`config.mk`:
```
export PLATFORM = asap7
export DESIGN_NAME = uart_tx_arbiter
export DESIGN_NICKNAME = d
export VERILOG_FILES = /design/src/rtl/uart_tx_arbiter.sv
export SDC_FILE = /design/constraint.sdc
export NUM_CORES = 1
export LEC_CHECK = 0
export BUFFER_PORTS_ARGS = -buffer_cell BUFx2_ASAP7_75t_R
export CORE_MARGIN = 1.5
export CORE_UTILIZATION = 52
export CORNER = BC
export CTS_BUF_LIST = BUFx8_ASAP7_75t_R
export DETAILED_ROUTE_END_ITERATION = 10
export PLACE_DENSITY = 0.76
export SYNTH_ARGS = -nofsm -noshare
export SYNTH_HDL_FRONTEND = slang
export SYNTH_SLANG_ARGS = --single-unit
```
`constraint.sdc`:
```
# times in ps, capacitances in fF
create_clock -name clk -period 200 [get_ports clk]
set_input_delay 30 -clock clk [delete_from_list [all_inputs] [get_ports clk]]
set_output_delay 30 -clock clk [all_outputs]
set_load 2 [all_outputs]
```
`src/rtl/uart_tx_arbiter.sv`:
```
// uart_tx_arbiter: shares one buart transmitter between NREQ byte-stream
// requesters. Round-robin arbitration at message boundaries, the grant is
// held until the byte flagged req_last has been written, and an owner that
// goes silent for LOCK_TIMEOUT cycles loses the lock.
`timescale 1ns/1ps
module uart_tx_arbiter #(
    parameter int NREQ         = 2,
    parameter int LOCK_TIMEOUT = 65535
) (
    input  logic                clk,
    input  logic                reset,
    input  logic [NREQ-1:0]     req_valid,
    input  logic [8*NREQ-1:0]   req_data,
    input  logic [NREQ-1:0]     req_last,
    output logic [NREQ-1:0]     req_ready,
    output logic [NREQ-1:0]     grant,
    output logic                uart_wr,
    output logic [7:0]          uart_tx_data,
    input  logic                uart_busy,
    output logic                timeout_evt
);

    localparam int OW = (NREQ > 1) ? $clog2(NREQ) : 1;
    localparam int CW = $clog2(LOCK_TIMEOUT + 1);

    // Counter value seen in the last idle LOAD cycle before release.
    localparam logic [CW-1:0] CNT_LAST   = CW'(LOCK_TIMEOUT - 1);
    // Saturation ceiling: the counter never wraps.
    localparam logic [CW-1:0] CNT_MAX    = CW'(LOCK_TIMEOUT);
    // Pointer starts at the top so requester 0 wins the first arbitration.
    localparam logic [OW-1:0] OWNER_INIT = OW'(NREQ - 1);

    typedef enum logic [1:0] {
        ST_IDLE  = 2'd0,
        ST_LOAD  = 2'd1,
        ST_GUARD = 2'd2
    } state_t;

    state_t             state_r,      state_s;
    logic [OW-1:0]      owner_r,      owner_s;
    logic [OW-1:0]      last_owner_r, last_owner_s;
    logic [NREQ-1:0]    grant_r,      grant_s;
    logic               uart_wr_r,    uart_wr_s;
    logic [7:0]         tx_data_r,    tx_data_s;
    logic               tevt_r,       tevt_s;
    logic [CW-1:0]      cnt_r,        cnt_s;
    logic               last_flag_r,  last_flag_s;

    logic [NREQ-1:0]    upper_s;
    logic [NREQ-1:0]    masked_s;
    logic [NREQ-1:0]    cand_s;
    logic [OW-1:0]      pick_s;

    logic               owner_valid_s;
    logic               owner_last_s;
    logic [7:0]         owner_byte_s;

    // One-hot decode of a requester index.
    function automatic logic [NREQ-1:0] onehot(input logic [OW-1:0] idx);
        logic [NREQ-1:0] v;
        v = '0;
        for (int j = 0; j < NREQ; j++) begin
            v[j] = (idx == OW'(j));
        end
        return v;
    endfunction

    // Round-robin pick: lowest valid index above last_owner, else lowest valid index overall.
    always_comb begin
        upper_s = '0;
        for (int j = 0; j < NREQ; j++) begin
            upper_s[j] = (OW'(j) > last_owner_r);
        end
        masked_s = req_valid & upper_s;
        cand_s   = (|masked_s) ? masked_s : req_valid;
        pick_s   = '0;
        for (int j = NREQ - 1; j >= 0; j--) begin
            pick_s = cand_s[j] ? OW'(j) : pick_s;
        end
    end

    // Select the current owner's valid/last/byte with an AND-OR mux.
    always_comb begin
        owner_valid_s = 1'b0;
        owner_last_s  = 1'b0;
        owner_byte_s  = 8'h00;
        for (int j = 0; j < NREQ; j++) begin
            owner_valid_s = owner_valid_s | (req_valid[j] & (owner_r == OW'(j)));
            owner_last_s  = owner_last_s  | (req_last[j]  & (owner_r == OW'(j)));
            owner_byte_s  = owner_byte_s  | (req_data[8*j +: 8] & {8{owner_r == OW'(j)}});
        end
    end

    // Only the lock owner may be ready, only in LOAD, only while buart is idle.
    always_comb begin
        req_ready = '0;
        for (int j = 0; j < NREQ; j++) begin
            req_ready[j] = (state_r == ST_LOAD) && !uart_busy && !reset && (owner_r == OW'(j));
        end
    end

    // Next-state and next-output logic of the IDLE/LOAD/GUARD controller.
    always_comb begin
        state_s      = state_r;
        owner_s      = owner_r;
        last_owner_s = last_owner_r;
        grant_s      = grant_r;
        uart_wr_s    = 1'b0;
        tx_data_s    = tx_data_r;
        tevt_s       = 1'b0;
        cnt_s        = cnt_r;
        last_flag_s  = last_flag_r;

        case (state_r)
            ST_IDLE: begin
                // Arbitration cycle: no byte is accepted here.
                if (|req_valid) begin
                    owner_s = pick_s;
                    grant_s = onehot(pick_s);
                    cnt_s   = '0;
                    state_s = ST_LOAD;
                end else begin
                    grant_s = '0;
                end
            end

            ST_LOAD: begin
                if (owner_valid_s && !uart_busy) begin
                    // Transfer wins over a timeout reached in the same cycle.
                    uart_wr_s   = 1'b1;
                    tx_data_s   = owner_byte_s;
                    last_flag_s = owner_last_s;
                    cnt_s       = '0;
                    state_s     = ST_GUARD;
                end else if (!owner_valid_s) begin
                    if (cnt_r >= CNT_LAST) begin
                        // Owner went silent: drop the lock and advance the pointer.
                        grant_s      = '0;
                        last_owner_s = owner_r;
                        tevt_s       = 1'b1;
                        cnt_s        = '0;
                        state_s      = ST_IDLE;
                    end else if (cnt_r != CNT_MAX) begin
                        cnt_s = cnt_r + 1'b1;
                    end else begin
                        cnt_s = cnt_r;
                    end
                end else begin
                    // Owner has a byte but buart is busy: wait, counter holds.
                    cnt_s = cnt_r;
                end
            end

            ST_GUARD: begin
                // One cycle covering the lag between wr and busy rising.
                if (last_flag_r) begin
                    grant_s      = '0;
                    last_owner_s = owner_r;
                    state_s      = ST_IDLE;
                end else begin
                    state_s = ST_LOAD;
                end
            end

            default: begin
                // Unreachable encoding: recover to a released, idle arbiter.
                grant_s = '0;
                cnt_s   = '0;
                state_s = ST_IDLE;
            end
        endcase
    end

    // Register all controller state and outputs; synchronous active-high reset.
    always_ff @(posedge clk) begin
        if (reset) begin
            state_r      <= ST_IDLE;
            owner_r      <= '0;
            last_owner_r <= OWNER_INIT;
            grant_r      <= '0;
            uart_wr_r    <= 1'b0;
            tx_data_r    <= 8'h00;
            tevt_r       <= 1'b0;
            cnt_r        <= '0;
            last_flag_r  <= 1'b0;
        end else begin
            state_r      <= state_s;
            owner_r      <= owner_s;
            last_owner_r <= last_owner_s;
            grant_r      <= grant_s;
            uart_wr_r    <= uart_wr_s;
            tx_data_r    <= tx_data_s;
            tevt_r       <= tevt_s;
            cnt_r        <= cnt_s;
            last_flag_r  <= last_flag_s;
        end
    end

    assign grant        = grant_r;
    assign uart_wr      = uart_wr_r;
    assign uart_tx_data = tx_data_r;
    assign timeout_evt  = tevt_r;

endmodule

```
==> impl_metrics.yaml, run 1 <==
die:
  core_area_um2: 50.8
  die-height_um: 10.3
  rows: 26
  die_x_um: 10.3
  dieArea_um2: 106
  start_util: 0.545
  ios: 37
logic_synthesis:
  ys_top_cells_by_area: "DFFHQNx1 35%, OA211x2 6.3%, AND2x2 5.1%"
  avgSynthCellArea_um2: 0.121
  synth_top_area_share: 0.348
  yosys.area_share.simple: 0.292
  synth_cells: 229
  yosysSeqAreaShare: 0.348
  synth.net_count: 252
  synth_cell_types: 27
  yosys_register_bits: 33
  synthAdderAreaFrac: 0
  synth_area_leader_cell: "DFFHQNx1"
  netlist_area_um2: 27.7
  synthXorXnorAreaFrac: 0.00580
  yosysWarnings: 1
  synth-compound-area-share: 0.257
  synth_comb_area_leader: "simple AND/OR/NAND/NOR gates"
critical_path:
  critPathMaxStageDelay_ps: 42
  crit_family: "simple AND/OR/NAND/NOR gates"
  critPathLaunchType: "flop"
  crit_chain: "OR4x1 > OR4x2 > OA211x2 > BUFx6f > AND5x2 > AO221x1"
  path_buf_inv: 1
  cp.depth: 6
  r2r-end: "cnt_r[8]$_SDFFE_PP0P_"
  slowest_stage: "DFFHQNx2"
  critPathMaxFanout: 7
  critPathKind: "reg2reg"
  rrSetupSlack_ps: 0.2
  end_kind: "flop"
  reg2regPathDepth: 6
  worstReg2RegStart: "cnt_r[5]$_SDFFE_PP0P_"
  arrival_ps: 234
  cp_data_required_time_ps: 234
clock_network:
  clock_path_buffers: 2
  worstSkewPairLatency_ps: 35
  cts_tree: "built"
  cts.reportedPaths.clkPinSlew_ps: 11
  cts_made_buffers: 5
  cts_hold_buf: 0
  cts.sinks: 33
  root_buffer: "BUFx8"
  htreeDepth: 2
final_layout:
  area_growth_pct: 27.5
  drive_above_1_share: 0.463
  antenna_cells: 0
  fin_nets: 318
  fillers: 290
  post-route-util: 0.695
  stdcell_count: 348
pwr:
  p_per_area_nw_per_um2: 16900
  leakage_nw: 24.2
  power_uw: 597
  ir_drop_mv: 4.77
global_routing:
  grt_usage: 0.0644
  grt_pass1_wl_um: 928
  grt_max_degree: 24
  first_global_vias: 2005
  grt_overflow: 0
detailed_routing:
  drc: 0
  vias_per_cell: 6.47
  totalWireLength_um: 564
  drt_iter0_markers: 64
  antenna_left: 0
  vias: 2250
  dr.pass1.iters: 4
  wl_per_cell_um: 1.62
sta:
  drv_slew: 0
  period_minus_slack_ps: 200
  fmax_ghz: 5.01
  min_period_over_period: 0.999
  fin_skew_ps: 1.54
  max_slew_margin: 0.851
  holdWs_ps: 19.9
  tns_ps: 0
  setup_viol: 0
  max_slew.worst_pin.slew_ps: 47.7
  hold_violations: 0
  grt_setup_unrepaired: "yes"
run_status:
  outcome: "completed"
place:
  dp_hpwl_um: 419
  dp.cells: 333
  portBuffers: 36
  gp_congestion: 0.518
run:
  maxCapViolations: 0
worst_hold_path:
  hp-start: "req_valid[1]"
  holdPathEnd: "grant[0]$_SDFFE_PP0P_"
  min_path_cells: 3
  hold_path_class: "in2reg"
-- where the power goes --
part	switching (mW)	internal, mW
logic	0.0607	0.0618
clock network	0.0903	0.117
registers	0.00591	0.261
-- cells by family (layout without fill, tap and decap cells) --
group,count (synthesis),in the layout
xor gates and xnor gates,1,1
buffers and inverters,46,113
and+or+nand+nor,88,88
AOI/OAI and AO/OA,61,61
DFF,33,33
-- through the flow --
| stage | instance area [um^2] | setup slack, ps |
|---|---|---|
| 3_5_place_dp | 33.3 | -6.94 |
| 5_1_grt | 35.3 | -1.10 |
| 3_3_place_gp | 33.3 | -4.87 |
| 6_report | 35.3 | 0.211 |
| 2_1_floorplan | 27.7 | -23.5 |
| 4_1_cts | 34.7 | 0.489 |
-- worst max-delay path by stage --
| stage | end | start | slack, ps |
|---|---|---|---|
| CTS | cnt_r[15]$_SDFFE_PP0P_ | cnt_r[5]$_SDFFE_PP0P_ | 0.5 |
| global placement | cnt_r[10]$_SDFFE_PP0P_ | cnt_r[3]$_SDFFE_PP0P_ | -5 |
| global route | cnt_r[8]$_SDFFE_PP0P_ | cnt_r[5]$_SDFFE_PP0P_ | -1 |
| detailed placement | cnt_r[5]$_SDFFE_PP0P_ | cnt_r[1]$_SDFFE_PP0P_ | -7 |
| floorplan | cnt_r[7]$_SDFFE_PP0P_ | cnt_r[5]$_SDFFE_PP0P_ | -24 |
| finish | cnt_r[8]$_SDFFE_PP0P_ | cnt_r[5]$_SDFFE_PP0P_ | 0.2 |
-- area by class of cell --
cell class | instances | area [um^2] | area share
clock inverters | 3 | 0.160 | 0.00455
multi-input cells | 150 | 15.6 | 0.441
flip-flops and latches | 33 | 9.65 | 0.274
inverters | 30 | 1.31 | 0.0372
clock buffers | 5 | 0.875 | 0.0248
repair buffers | 75 | 6.21 | 0.176
well taps | 52 | 1.52 | 0.0430
-- cell usage in the layout, fill, tap and decap left out, drive strengths merged, types with 4 or more instances in the layout --
| cell type | n |
|---|---|
| BUF | 80 |
| INV | 33 |
| DFFHQN | 33 |
| AND2 | 16 |
| AND3 | 15 |
| OA211 | 15 |
| AO21 | 15 |
| NOR2 | 14 |
| NAND2 | 11 |
| OA21 | 10 |
| OR3 | 10 |
| OR4 | 10 |
| AO221 | 6 |
| AND4 | 5 |
| AOI21 | 4 |
| AND5 | 4 |
-- metal layers --
| metal | track usage | vias to the layer above | part of all wire | wire [um] |
|---|---|---|---|---|
| M1 | - | 939 | - | - |
| M2 | 0.159 | 1158 | 0.42 | 238 |
| M3 | 0.107 | 129 | 0.43 | 243 |
| M4 | 0.0223 | 24 | 0.089 | 50 |
| M5 | 0.0281 | 0 | 0.055 | 31 |
| M6 | 0 | 0 | 0 | 0 |
| M7 | 0 | - | 0 | 0 |
-- registers in the layout, indices dropped and copies added, names as in the netlist --
name,count
timeout_evt,1
owner_r,1
grant,2
last_owner_r,1
state_r,2
last_flag_r,1
cnt_r,16
uart_tx_data,8
uart_wr,1
-- worst min-delay path, cell delays in order --
cell     delay, ps
BUFx2           15
AOI21x1          7
AO32x1          14
-- repair_timing --
action / 4_1_cts / 5_1_grt
resized for setup: 1 / 4
setup endpoints to repair: 7 / 9
pin swaps: 1 / 6
setup buffers: 4 / 3
-- cells in the mapped netlist --
library cell,instances
AND3x1,15
OR3x1,10
DFFHQNx1,33
AO21x1,15
OR2x2,2
OR5x1,1
AO32x1,1
OA31x2,2
AOI21x1,4
BUFx6f,3
OR4x1,9
XNOR2x2,1
AO22x1,3
NAND2x1,11
AND5x1,4
AO221x1,3
INVx1,30
BUFx2,13
AOI211x1,2
AO221x2,3
AND4x1,5
OA211x2,15
OR4x2,1
OA21x2,10
AND2x2,16
OAI21x1,3
NOR2x1,14
No activity file was read; power rests on OpenSTA's default activity.
==> run 2: changes to the inputs <==
- CELL_PAD_IN_SITES_DETAIL_PLACEMENT: not set -> 0
- CELL_PAD_IN_SITES_GLOBAL_PLACEMENT: not set -> 1
- CORE_UTILIZATION: 52 -> 41
- PLACE_DENSITY: 0.76 -> 0.77
- SLEW_MARGIN: not set -> 20
==> impl_metrics.yaml, run 2 (synthesized netlist as in run 1, its figures left out) <==
detailed_routing:
  drc: 0
  wirelength_m2_um: 222
  m3_wirelength_um: 276
  drt_iter0_markers: 95
  vias_per_cell: 6.62
  wl_per_cell_um: 1.66
  dr.pass1.iters: 4
  totalWireLength_um: 577
  wl_m4_um: 45
  antenna_left: 0
  vias: 2305
run_status:
  violations: "negative setup slack"
  outcome: "finished, violations left"
pwr:
  leakage_nw: 23.3
  p_per_area_nw_per_um2: 17000
  pwr-share-seq: 0.447
  power_uw: 597
  power_frac_comb: 0.205
  ir_drop_mv: 5.99
  sw_frac_of_total: 0.264
  p_switching_uw: 158
  p_int_uw: 439
  clkPwrFrac: 0.348
die:
  ios: 37
  dieArea_um2: 126
  start_util: 0.433
  die-height_um: 11.2
  rows: 29
  die_x_um: 11.2
  core_area_um2: 63.8
final_layout:
  fillers: 384
  register_area_um2: 9.64
  area_growth_pct: 26.8
  regMostFlops: "cnt_r"
  layout_common_cells: "36 x BUFx2, 32 x DFFHQNx1, 31 x INVx1"
  drive_above_1_share: 0.452
  fin_nets: 312
  antenna_cells: 0
  multi_input_area_um2: 15.7
  stdcell_count: 348
  largest_reg_flops: 16
  final_common_cell: "BUFx2"
critical_path:
  cp_data_required_time_ps: 234
  crit_chain: "OR4x1 > OR4x2 > BUFx3 > OA211x2 > AO21x2 > OA211x2"
  cpMostUsedCell: "OA211x2"
  critPathMaxStageDelay_ps: 42
  arrival_ps: 234
  critPathMaxFanout: 5
  critPathKind: "reg2reg"
  worstReg2RegStart: "cnt_r[5]$_SDFFE_PP0P_"
  slowest_stage: "DFFHQNx2"
  end_kind: "flop"
  rrSetupSlack_ps: -0.6
  startpoint: "cnt_r[5]$_SDFFE_PP0P_"
  r2r-end: "cnt_r[10]$_SDFFE_PP0P_"
  reg2regPathDepth: 6
  critPathLaunchType: "flop"
sta:
  drv_slew: 0
  fin_skew_ps: 1.92
  hold_violations: 0
  max_slew.worst_pin.slew_ps: 51.6
  timing.final.ws_setup_ps: -0.557
  fmax_ghz: 4.99
  max_slew_margin: 0.839
  period_minus_slack_ps: 201
  min_period_over_period: 1.00
  setup_viol: 2
  grt_setup_unrepaired: "yes"
place:
  dp_hpwl_um: 430
  dp.cells: 336
  portBuffers: 36
  gp_congestion: 0.554
worst_hold_path:
  min_path_cells: 3
  hold_path_class: "in2reg"
  hp-start: "req_valid[1]"
  holdPathEnd: "grant[0]$_SDFFE_PP0P_"
run:
  maxCapViolations: 0
global_routing:
  grt_usage: 0.0567
  first_global_vias: 2103
  grt_max_degree: 24
  grt_pass1_wl_um: 938
  grt_overflow: 0
clock_network:
  worstSkewPairLatency_ps: 36
  clock_path_buffers: 2
  cts_hold_buf: 0
  htreeDepth: 2
  cts.sinks: 33
  root_buffer: "BUFx8"
  cts_made_buffers: 5
  cts.reportedPaths.clkPinSlew_ps: 11
  cts_tree: "built"
## run 2: power by group through the flow
| stage | registers, mW | clock network (mW) | logic [mW] |
|---|---|---|---|
| after floorplan | 0.274 | 0 | 0.0888 |
| after global placement | 0.275 | 0 | 0.116 |
| after detailed placement | 0.275 | 0 | 0.117 |
| after CTS | 0.267 | 0.210 | 0.125 |
| after global routing | 0.268 | 0.216 | 0.128 |
| final | 0.267 | 0.208 | 0.122 |
## run 2: timing repair
| item | in CTS | in global routing |
|---|---|---|
| hold endpoints to repair | 0 | 0 |
| endpoints found under the setup margin | 6 | 17 |
| setup buffers | 4 | 1 |
| pin swaps | 10 | 5 |
| gates resized for setup | 5 | 0 |
## run 2: how the worst max path moves through the flow
stage | end | slack, ps | cells past startpoint
finish | cnt_r[10]$_SDFFE_PP0P_ | -0.6 | 6
global route | cnt_r[15]$_SDFFE_PP0P_ | -5 | 7
CTS | cnt_r[15]$_SDFFE_PP0P_ | -7 | 7
detailed placement | cnt_r[5]$_SDFFE_PP0P_ | -15 | 5
global placement | cnt_r[5]$_SDFFE_PP0P_ | -13 | 5
floorplan | cnt_r[7]$_SDFFE_PP0P_ | -24 | 7
## run 2: metrics by stage
stage | TNS (ps) | hold WS [ps] | worst slack, ps | cell area (um^2) | util
final | -0.943 | 19.4 | -0.557 | 35.1 | 0.550
after global routing | -25.5 | 19.9 | -4.64 | 35.1 | 0.550
after CTS | -59.8 | 19.3 | -7.07 | 35.2 | 0.551
after detailed placement | -55.7 | 46.4 | -15.3 | 33.2 | 0.520
after global placement | -40.5 | 46.3 | -12.6 | 33.2 | 0.520
after floorplan | -184 | 36.0 | -23.5 | 27.7 | -
## run 2: final cells by class
cell class / instances / area share
multi-input cells: 150 / 0.448
flip-flops and latches: 33 / 0.275
repair buffers: 69 / 0.162
well taps: 58 / 0.0482
inverters: 30 / 0.0374
clock buffers: 5 / 0.0249
clock inverters: 3 / 0.00457
## run 2: routing by layer
metal,share of wire,GRT usage
M2,0.38,0.121
M3,0.48,0.110
M4,0.078,0.0228
M5,0.055,0.0232
M6,0,0
M7,0,0
## run 2: worst max-delay path, delay by kind of cell, from the launching register on
kind | cells | cell delay [ps]
AND/OR/NAND/NOR | 2 | 62
flip-flops | 1 | 42
buffers and inverters | 1 | 14
AO/OA/AOI/OAI | 3 | 78
==> run 3: changes to the inputs <==
- RECOVER_POWER: not set -> 100
==> impl_metrics.yaml, run 3 (synthesized netlist as in run 1, its figures left out) <==
worst_hold_path:
  hold_path_class: "in2reg"
  holdPathEnd: "state_r[1]$_SDFFE_PP0P_"
  min_path_cells: 3
  hp-start: "uart_busy"
pwr:
  p_per_area_nw_per_um2: 17000
  p_switching_uw: 158
  power_uw: 596
  p_int_uw: 439
  clkPwrFrac: 0.348
  sw_frac_of_total: 0.264
  ir_drop_mv: 5.99
  power_frac_comb: 0.204
  leakage_nw: 23.2
  pwr-share-seq: 0.448
final_layout:
  stdcell_count: 348
  layout_common_cells: "39 x BUFx2, 32 x DFFHQNx1, 31 x INVx1"
  fillers: 386
  multi_input_area_um2: 15.7
  drive_above_1_share: 0.452
  fin_nets: 312
  final_common_cell: "BUFx2"
  area_growth_pct: 26.7
  antenna_cells: 0
  register_area_um2: 9.64
  post-route-util: 0.549
  regMostFlops: "cnt_r"
  largest_reg_flops: 16
critical_path:
  reg2regPathDepth: 6
  critPathMaxStageDelay_ps: 42
  cpMostUsedCell: "OA211x2"
  cp.depth: 6
  critPathLaunchType: "flop"
  critPathKind: "reg2reg"
  r2r-end: "cnt_r[10]$_SDFFE_PP0P_"
  worstReg2RegStart: "cnt_r[5]$_SDFFE_PP0P_"
  path_buf_inv: 1
  crit_chain: "OR4x1 > OR4x2 > BUFx3 > OA211x2 > AO21x2 > OA211x2"
  arrival_ps: 234
  critPathMaxFanout: 5
  crit_family: "compound AO/OA/AOI/OAI gates"
  cp_data_required_time_ps: 234
  slowest_stage: "DFFHQNx2"
  end_kind: "flop"
  rrSetupSlack_ps: -0.6
clock_network:
  clock_path_buffers: 2
  root_buffer: "BUFx8"
  cts_tree: "built"
  cts_hold_buf: 0
  worstSkewPairLatency_ps: 36
  cts.sinks: 33
  htreeDepth: 2
  cts.reportedPaths.clkPinSlew_ps: 11
  cts_made_buffers: 5
die:
  die-height_um: 11.2
  rows: 29
  ios: 37
  core_area_um2: 63.8
  start_util: 0.433
  dieArea_um2: 126
  die_x_um: 11.2
run_status:
  outcome: "finished, violations left"
  violations: "negative setup slack"
detailed_routing:
  dr.pass1.iters: 4
  drt_iter0_markers: 95
  drc: 0
  totalWireLength_um: 576
  wl_per_cell_um: 1.66
  vias: 2307
  vias_per_cell: 6.63
  antenna_left: 0
sta:
  max_slew.worst_pin.slew_ps: 62.9
  period_minus_slack_ps: 201
  hold_violations: 0
  fin_skew_ps: 1.95
  min_period_over_period: 1.00
  grt_setup_unrepaired: "yes"
  setup_viol: 2
  drv_slew: 0
  timing.final.ws_setup_ps: -0.557
  tns_ps: -0.827
  max_slew_margin: 0.803
  fmax_ghz: 4.99
global_routing:
  grt_max_degree: 24
  grt_usage: 0.0567
  grt_overflow: 0
  first_global_vias: 2103
  grt_pass1_wl_um: 938
place:
  pre_cts_slack_ps: -15.3
  dp_hpwl_um: 430
  dp.cells: 336
  gp_congestion: 0.554
  portBuffers: 36
run:
  maxCapViolations: 0
==> run 3: worst reg2reg max path, stage delays in order, from the launching register on <==
cell and delay, ps:
DFFHQNx2 42, OR4x1 31, OR4x2 31, BUFx3 15
OA211x2 26, AO21x2 23, OA211x2 30
==> run 3: area by class of cell <==
class / count / share of cell area
inverters: 30 / 0.0374
flip-flops and latches: 33 / 0.275
clock buffers: 5 / 0.0250
well taps: 58 / 0.0483
clock inverters: 3 / 0.00458
repair buffers: 69 / 0.161
multi-input cells: 150 / 0.449
==> run 3: what timing repair did <==
action,in CTS,in global routing
setup buffers,4,1
pin swaps,10,5
resized for setup,5,0
setup endpoints to repair,6,17
==> run 3: stage by stage <==
stage	instance area [um^2]	hold WS (ps)
after global placement	33.2	46.3
after CTS	35.2	19.3
after global routing	35.1	19.9
after detailed placement	33.2	46.4
after floorplan	27.7	36.0
final	35.1	19.3
==> run 3: metal layers <==
layer | up-vias | track usage | part of all wire | wire length, um
M1 | 927 | - | - | -
M7 | - | 0 | 0 | 0
M6 | 0 | 0 | 0 | 0
M4 | 30 | 0.0228 | 0.076 | 44
M2 | 1238 | 0.121 | 0.39 | 222
M3 | 112 | 0.110 | 0.48 | 276
M5 | 0 | 0.0232 | 0.056 | 32
==> run 3: worst max-delay path by stage <==
stage / from / endpoint
3_5_place_dp: cnt_r[5]$_SDFFE_PP0P_ / cnt_r[5]$_SDFFE_PP0P_
2_1_floorplan: cnt_r[5]$_SDFFE_PP0P_ / cnt_r[7]$_SDFFE_PP0P_
6_report: cnt_r[5]$_SDFFE_PP0P_ / cnt_r[10]$_SDFFE_PP0P_
3_3_place_gp: cnt_r[5]$_SDFFE_PP0P_ / cnt_r[5]$_SDFFE_PP0P_
5_1_grt: cnt_r[5]$_SDFFE_PP0P_ / cnt_r[15]$_SDFFE_PP0P_
4_1_cts: cnt_r[5]$_SDFFE_PP0P_ / cnt_r[15]$_SDFFE_PP0P_
==> run 3: power groups by stage <==
stage	Combinational [mW]	Sequential (mW)	Clock, mW
after global placement	0.116	0.275	0
after floorplan	0.0888	0.274	0
after CTS	0.125	0.267	0.210
after detailed placement	0.117	0.275	0
final	0.122	0.267	0.208
after global routing	0.128	0.268	0.216
